--- src/rtl/a2b_frame_ctrl.sv ---
// rtl/a2b_frame_ctrl.sv - ASCII '0'/'1' character framer feeding a WORD_W-bit valid/ready word output
// Optional feature macro: A2B_ECHO_EN (echo of accepted characters to a transmitter).
module a2b_frame_ctrl #(
  parameter int WORD_W  = 8,
  parameter int TIMEOUT = 1000
) (
  input  logic                          clk,
  input  logic                          rst,
  input  logic [7:0]                    in,
  input  logic                          w_RX_dv,
  output logic [WORD_W-1:0]             word_data,
  output logic                          word_valid,
  input  logic                          word_ready,
  output logic                          busy,
  output logic [$clog2(WORD_W+1)-1:0]   bit_cnt,
  output logic                          err_char,
  output logic                          err_abort,
  output logic                          overrun
`ifdef A2B_ECHO_EN
  ,
  output logic [7:0]                    echo_data,
  output logic                          echo_start,
  input  logic                          echo_busy
`endif
);

  localparam int BW = $clog2(WORD_W+1);
  localparam int TW = (TIMEOUT > 1) ? $clog2(TIMEOUT+1) : 1;
  localparam logic [TW-1:0] TLIM = (TIMEOUT > 0) ? TW'(TIMEOUT-1) : '0;
  localparam logic [BW-1:0] LAST = BW'(WORD_W-1);

  typedef enum logic [1:0] {IDLE, COLLECT, OUTPUT} state_t;

  state_t            state;
  logic [WORD_W-1:0] shift;
  logic [TW-1:0]     tcnt;

  logic              is_bit, is_space, is_term, is_illegal;
  logic              timed_out, dropped;
  logic [WORD_W-1:0] shift_nxt;

  assign is_bit     = w_RX_dv && (in[7:1] == 7'b0011000);
  assign is_space   = w_RX_dv && (in == 8'h20);
  assign is_term    = w_RX_dv && ((in == 8'h0D) || (in == 8'h0A));
  assign is_illegal = w_RX_dv && !is_bit && !is_space && !is_term;
  assign shift_nxt  = {shift[WORD_W-2:0], in[0]};
  // >= rather than == so a SPACE landing on the limit cycle only defers the abort by one cycle
  assign timed_out  = (TIMEOUT != 0) && !w_RX_dv && (tcnt >= TLIM);
  assign dropped    = (state == OUTPUT) && !word_ready;
  assign busy       = (state != IDLE);

  always_ff @(posedge clk) begin
    if (!rst) begin
      state      <= IDLE;
      shift      <= '0;
      tcnt       <= '0;
      word_data  <= '0;
      word_valid <= 1'b0;
      bit_cnt    <= '0;
      err_char   <= 1'b0;
      err_abort  <= 1'b0;
      overrun    <= 1'b0;
    end else begin
      err_char  <= 1'b0;
      err_abort <= 1'b0;
      overrun   <= 1'b0;
      case (state)
        IDLE, OUTPUT: begin
          if (dropped) begin
            if (w_RX_dv) overrun <= 1'b1;
          end else begin
            // Handshake and a new character in the same cycle: treat the character as seen in IDLE
            word_valid <= 1'b0;
            state      <= IDLE;
            if (is_bit) begin
              shift   <= shift_nxt;
              bit_cnt <= BW'(1);
              tcnt    <= '0;
              state   <= COLLECT;
            end else if (is_illegal) begin
              err_char <= 1'b1;
            end
          end
        end
        COLLECT: begin
          if (is_bit) begin
            tcnt <= '0;
            if (bit_cnt == LAST) begin
              word_data  <= shift_nxt;
              word_valid <= 1'b1;
              bit_cnt    <= '0;
              shift      <= '0;
              state      <= OUTPUT;
            end else begin
              shift   <= shift_nxt;
              bit_cnt <= bit_cnt + 1'b1;
            end
          end else if (is_term || timed_out || is_illegal) begin
            err_abort <= !is_illegal;
            err_char  <= is_illegal;
            shift     <= '0;
            bit_cnt   <= '0;
            tcnt      <= '0;
            state     <= IDLE;
          end else if (TIMEOUT != 0) begin
            tcnt <= tcnt + 1'b1;
          end
        end
        default: state <= IDLE;
      endcase
    end
  end

`ifdef A2B_ECHO_EN
  always_ff @(posedge clk) begin
    if (!rst) begin
      echo_data  <= '0;
      echo_start <= 1'b0;
    end else begin
      echo_start <= 1'b0;
      if (w_RX_dv && !dropped && !echo_busy) begin
        echo_data  <= in;
        echo_start <= 1'b1;
      end
    end
  end
`endif

endmodule
--- config.mk ---
export PLATFORM = ihp-sg13g2
export DESIGN_NAME = a2b_frame_ctrl
export DESIGN_NICKNAME = d
export VERILOG_FILES = /design/src/rtl/a2b_frame_ctrl.sv
export SDC_FILE = /design/constraint.sdc
export NUM_CORES = 1
export LEC_CHECK = 0
export ABC_AREA = 1
export BUFFER_PORTS_ARGS = -buffer_cell sg13g2_buf_2
export CAP_MARGIN = 20
export CORE_MARGIN = 20
export CORE_UTILIZATION = 50
export DETAILED_ROUTE_END_ITERATION = 8
export PLACE_DENSITY = 0.87
export SLEW_MARGIN = 10
export SYNTH_ARGS = -nofsm -noshare
export SYNTH_HDL_FRONTEND = slang
export SYNTH_SLANG_ARGS = --single-unit
--- constraint.sdc ---
create_clock -name clk -period 1 [get_ports clk]
set_input_delay 0.05 -clock clk [delete_from_list [all_inputs] [get_ports clk]]
set_output_delay 0.05 -clock clk [all_outputs]
set_load 0.05 [all_outputs]
==> impl_metrics.env, run 1 <==
export IMPL_wl_metal4_um=200
export IMPL_core_area_um2=6670
export IMPL_synth_most_common_cell="nand2_1"
export IMPL_tritoncts="done"
export IMPL_setup_viol=22
export IMPL_grt_pass1_wl_um=11000
export IMPL_die_w_um=124
export IMPL_p_per_area_nw_per_um2=568
export IMPL_cts_buffer_depth=2
export IMPL_route_detailed_drc=0
export IMPL_violations="setup timing"
export IMPL_routed_via_density=5.05
export IMPL_dp_cells=352
export IMPL_n_antenna_cell=0
export IMPL_synth_cell_types=24
export IMPL_ioPinCount=29
export IMPL_syn_area_um2=3550
export IMPL_synthTopCellsByCount="47 x nand2_1, 35 x dfrbpq_1, 30 x nand3_1, 27 x inv_1, 18 x a21oi_1"
export IMPL_wl_metal2_um=3900
export IMPL_drv_cap=0
export IMPL_synthFlopType="dfrbpq_1"
export IMPL_p_leak_nw=146
export IMPL_io_buffers=28
export IMPL_start_util_pct=53.3
export IMPL_worstSetupEndpointType="register"
export IMPL_yosysSeqAreaShare_pct=48.3
export IMPL_slew_violations=0
export IMPL_synth_area_leaders="dfrbpq_1 48%, nand2_1 9.6%, nand3_1 7.7%"
export IMPL_die_area_um2=15400
export IMPL_rows=21
export IMPL_fin_cells=377
export IMPL_drive_above_1_share_pct=25.2
export IMPL_period_share_pct=116
export IMPL_drtIter0Drc=75
export IMPL_clock_sinks=35
export IMPL_htreeDepth=3
export IMPL_critical_path_max_fanout=4
export IMPL_drv_fanout=0
export IMPL_dr_wl_metal3_um=2710
export IMPL_relSlewSlack_pct=92.2
export IMPL_die_h_um=124
export IMPL_antenna_found_initial=0
export IMPL_grt_ovfl_total=0
export IMPL_clkSlewWorstSetupHoldPaths_ns=0.04
export IMPL_dpl_hpwl_um=5090
export IMPL_hp_class="in -> reg"
export IMPL_synth_area_per_cell_um2=14.6
export IMPL_final_hold_violation_count=0
export IMPL_grt_pass1_vias=1921
export IMPL_taps=0
export IMPL_finalClockSkew_ns=0.00527
export IMPL_fin_ws_ns=-0.157
export IMPL_cp_required_ns=1.10
export IMPL_grt_max_degree=9
export IMPL_nets=384
export IMPL_grt_usage_pct=6.27
export IMPL_clock_latency_ns=0.22
export IMPL_gp_congestion=0.486
export IMPL_detail_route_antenna_nets=0
export IMPL_first_pass_iters=4
export IMPL_synth_area_leader_cell="dfrbpq_1"
export IMPL_ir_drop_v=0.00404
export IMPL_synth_cells=243
export IMPL_place_ws_ns=-0.167
export IMPL_yosysTopAreaCellShare_pct=48.3
export IMPL_critical_path_class="reg -> reg"
export IMPL_yosysWarnings=1
export IMPL_routed_wl_um=6810
export IMPL_cts_buffers=9
export IMPL_layout_min_cycle_time_ns=1.16
export IMPL_hold_buffers=0
export IMPL_clock_root_buffer="buf_4"
export IMPL_rsz0062_at_grt="true"
export IMPL_fmax_mhz=864
export IMPL_start_kind="register"
export IMPL_ys_ff_latch=35
export IMPL_wl_per_cell_um=18.1
export IMPL_vias=1902
export IMPL_worst_slew_pin_slew_ns=0.196
export IMPL_cp_arrival_ns=1.25
export IMPL_area_growth_pct=34.8
export IMPL_status="finished with violations"
-- what timing repair did --
item | in CTS | in global routing
pin swaps | 5 | 10
setup endpoints to repair | 22 | 31
setup buffers | 6 | 3
resized for setup | 3 | 13
-- final cells by class --
cell class                      instances  area, µm²
Tie cell                               35        254
Clock buffer                           11        145
Inverter                               28        158
Fill cell                             308       1880
Timing Repair Buffer                   90        827
Clock inverter                          5       27.2
Sequential cell                        35       1720
Multi-Input combinational cell        173       1650
-- worst max-delay path, cell delays in order, from the launching register on --
cell      delay, ns
dfrbpq_2       0.19
nand3_1        0.16
nor2_2         0.10
nand3_1        0.14
nor2b_2        0.11
buf_1          0.10
xor2_1         0.10
nand2_1        0.06
a21oi_1        0.07
-- where the power goes --
part           internal, W  total (W)  switching [W]
clock network     0.000367   0.000706       0.000339
logic            0.0000430   0.000113      0.0000703
registers          0.00190    0.00190     0.00000183
-- kinds of logic after synthesis --
kind of cell / count (synthesis) / synth area share, %
AOI/OAI and AO/OA: 30 / 7.77
and+or+nand+nor: 137 / 35.2
DFF: 35 / 48.3
xor gates and xnor gates: 6 / 2.45
other: 1 / 0.204
buffers and inverters: 34 / 6.08
-- cells in the final DEF (no fill, tap or decap), types with 7 or more instances in the layout --
| cell type | count |
|---|---|
| nand2_2 | 7 |
| buf_4 | 11 |
| nand3_1 | 30 |
| buf_1 | 50 |
| nand2_1 | 44 |
| a21oi_1 | 15 |
| nor2_1 | 13 |
| tiehi | 35 |
| nor2b_2 | 11 |
| buf_2 | 34 |
| inv_1 | 32 |
| dfrbpq_1 | 30 |
| nand2b_2 | 10 |
| o21ai_1 | 11 |
-- routing by layer --
metal | GRT usage (%) | part of all wire (%) | up-vias
Metal3 | 9.66 | 40 | 38
Metal1 | - | - | 1034
Metal2 | 16.2 | 57 | 830
Metal4 | 0 | 2.9 | 0
Metal5 | 0 | 0 | -
-- per-stage QoR --
stage	area, µm²	hold WS (ns)	setup TNS, ns	utilization (%)	total power (W)
after global routing	4790	0.0278	-4.72	71.8	0.00281
after floorplan	3810	0.175	-0.647	-	0.00199
after detailed placement	4470	0.273	-2.75	67.0	0.00203
final	4790	0.0477	-2.22	71.8	0.00272
after global placement	4470	0.269	-1.93	67.0	0.00203
after CTS	4700	0.0345	-1.97	70.6	0.00273
-- final timing paths --
kind         depth (start not counted)         start           end  slack (ns)
min reg2reg                          2  word_data[0]  word_data[0]        0.29
max reg2reg                          8       tcnt[2]       tcnt[7]       -0.16
max                                  8       tcnt[2]       tcnt[7]       -0.16
min                                  2           rst    bit_cnt[3]        0.05
-- registers in the layout, indices dropped and copies added, names as in the netlist --
signal,flops
overrun,1
word_valid,1
bit_cnt,4
shift,7
tcnt,10
err_abort,1
err_char,1
word_data,8
state,2
(Power assumes the default switching activity.)
==> run 2, diff against run 1 <==
--- a/config.mk
+++ b/config.mk
@@ -12,6 +12,7 @@
 export CORE_UTILIZATION = 50
 export DETAILED_ROUTE_END_ITERATION = 8
 export PLACE_DENSITY = 0.87
+export SETUP_SLACK_MARGIN = 0.15
 export SLEW_MARGIN = 10
 export SYNTH_ARGS = -nofsm -noshare
 export SYNTH_HDL_FRONTEND = slang
==> impl_metrics.env, run 2 (synthesized netlist as in run 1, its figures left out) <==
export IMPL_crit_start="tcnt[1]"
export IMPL_crit_end="tcnt[8]"
export IMPL_dpl_hpwl_um=5370
export IMPL_clkSlewWorstSetupHoldPaths_ns=0.04
export IMPL_area_growth_pct=36.1
export IMPL_hold_buffers=0
export IMPL_r2r_slack_ns=-0.14
export IMPL_finalClockSkew_ns=0.00668
export IMPL_grt_max_degree=9
export IMPL_routed_via_density=5.13
export IMPL_clock_sinks=35
export IMPL_layout_commonest_cell="buf_1"
export IMPL_tritoncts="done"
export IMPL_vias=1917
export IMPL_cts_buffer_depth=2
export IMPL_final_util_pct=72.5
export IMPL_drv_cap=0
export IMPL_rsz0062_at_grt="true"
export IMPL_antenna_found_initial=0
export IMPL_p_leak_nw=148
export IMPL_fill_cells=288
export IMPL_cts_buffers=9
export IMPL_n_antenna_cell=0
export IMPL_wl_per_cell_um=18.9
export IMPL_core_area_um2=6670
export IMPL_power_w=0.00273
export IMPL_grt_ovfl_total=0
export IMPL_setup_viol=25
export IMPL_ioPinCount=29
export IMPL_period_share_pct=114
export IMPL_cp_required_ns=1.11
export IMPL_p_sw_share_pct=15.5
export IMPL_drv_fanout=0
export IMPL_fin_ws_ns=-0.140
export IMPL_final_hold_violation_count=0
export IMPL_hold_ws_ns=0.0448
export IMPL_relSlewSlack_pct=92.8
export IMPL_grt_pass1_wl_um=11400
export IMPL_route_detailed_drc=0
export IMPL_htreeDepth=3
export IMPL_layout_min_cycle_time_ns=1.14
export IMPL_clock_root_buffer="buf_4"
export IMPL_fin_cells=374
export IMPL_largest_reg_flops=10
export IMPL_routed_wl_um=7060
export IMPL_final_cell_mix="46 x buf_1, 35 x tiehi, 34 x buf_2"
export IMPL_fmax_mhz=877
export IMPL_p_sw_w=0.000422
export IMPL_worst_slew_pin_slew_ns=0.180
export IMPL_die_h_um=124
export IMPL_power_frac_seq_pct=69.6
export IMPL_start_util_pct=53.3
export IMPL_drtIter0Drc=97
export IMPL_taps=0
export IMPL_nets=381
export IMPL_internal_power_w=0.00231
export IMPL_critical_path_max_fanout=5
export IMPL_clock_latency_ns=0.22
export IMPL_top_register="tcnt"
export IMPL_cp_arrival_ns=1.25
export IMPL_rows=21
export IMPL_gp_congestion=0.486
export IMPL_violations="setup timing"
export IMPL_ir_drop_v=0.00423
export IMPL_reg2reg_depth=11
export IMPL_critical_path_class="reg -> reg"
export IMPL_slew_violations=0
export IMPL_worstSetupEndpointType="register"
export IMPL_first_pass_iters=4
export IMPL_largestRegisters="tcnt (10), word_data (8), shift (7)"
export IMPL_start_kind="register"
export IMPL_dp_cells=348
export IMPL_hp_class="in -> reg"
export IMPL_detail_route_antenna_nets=0
export IMPL_status="finished with violations"
export IMPL_r2r_start="tcnt[1]"
export IMPL_grt_usage_pct=6.47
export IMPL_tns_ns=-1.26
export IMPL_pwr_share_comb_pct=4.2
export IMPL_drive_above_1_share_pct=31.6
export IMPL_die_w_um=124
export IMPL_pwr_share_clk_pct=26.2
export IMPL_io_buffers=28
export IMPL_grt_pass1_vias=1941
export IMPL_reg2reg_to="tcnt[8]"
export IMPL_die_area_um2=15400
export IMPL_p_per_area_nw_per_um2=564
==> run 2: changes by cell type in the layout (fill, tap and decap cells not counted), moves of 2 or more <==
cell,previous run,this run
buf_1,50,46
buf_4,11,13
dfrbpq_1,30,26
dfrbpq_2,5,9
inv_1,32,28
inv_2,0,3
nand2_1,44,33
nand2_2,7,18
nor2_1,13,10
nor2_2,6,9
==> run 2: timing repair <==
action / in CTS / in global routing
gates resized for setup: 9 / 27
setup endpoints to repair: 33 / 34
pin swaps: 11 / 17
endpoints found under the hold margin: 0 / 0
setup buffers: 5 / 5
==> run 2: worst max-delay path, stage by stage (launching register included) <==
cell and delay [ns]:
dfrbpq_2 0.19, nand3_1 0.11, buf_2 0.11, nor2_2 0.06
nand3_1 0.10, nor2b_2 0.12, buf_1 0.11, nand2_2 0.05
nand2_2 0.04, nand2_2 0.05, nand2_2 0.03, a21oi_1 0.05
==> run 2: how the worst min path moves through the flow <==
stage | startpoint | slack [ns] | depth (start not counted) | endpoint
after floorplan | w_RX_dv | 0.18 | 2 | overrun
after global placement | word_ready | 0.27 | 4 | word_valid
after detailed placement | word_ready | 0.28 | 4 | word_valid
after CTS | word_ready | 0.04 | 4 | word_valid
after global routing | word_ready | 0.05 | 4 | word_valid
final | word_ready | 0.04 | 4 | word_valid
==> run 2: area by class of cell <==
type	count	area, µm²	share of cell area [%]
timing repair buffer	87	804	16.6
multi-input combinational	173	1700	35.2
sequential	35	1730	35.8
tie	35	254	5.26
clock buffer	11	145	3.00
clock inverter	5	27.2	0.563
inverter	28	169	3.49
==> run 2: metal layers <==
layer / wire (µm) / share of wire, % / track usage, % / up-vias
Metal1: - / - / - / 1031
Metal5: 0 / 0 / 0 / -
Metal4: 261 / 3.7 / 0 / 0
Metal2: 4030 / 57 / 17.5 / 828
Metal3: 2760 / 39 / 9.39 / 58
==> run 2: power by group through the flow <==
stage | sequential [W] | combinational, W | clock [W]
after global placement | 0.00192 | 0.000103 | 0
after floorplan | 0.00193 | 0.0000612 | 0
after CTS | 0.00190 | 0.000108 | 0.000732
final | 0.00190 | 0.000114 | 0.000715
after global routing | 0.00190 | 0.000128 | 0.000787
after detailed placement | 0.00192 | 0.000107 | 0
==> run 2: through the flow <==
step                      cell area [µm²]  setup slack (ns)
after detailed placement             4460            -0.111
after CTS                            4700           -0.0688
final                                4830            -0.140
after global placement               4460           -0.0607
after global routing                 4830            -0.200
after floorplan                      3840           -0.0805
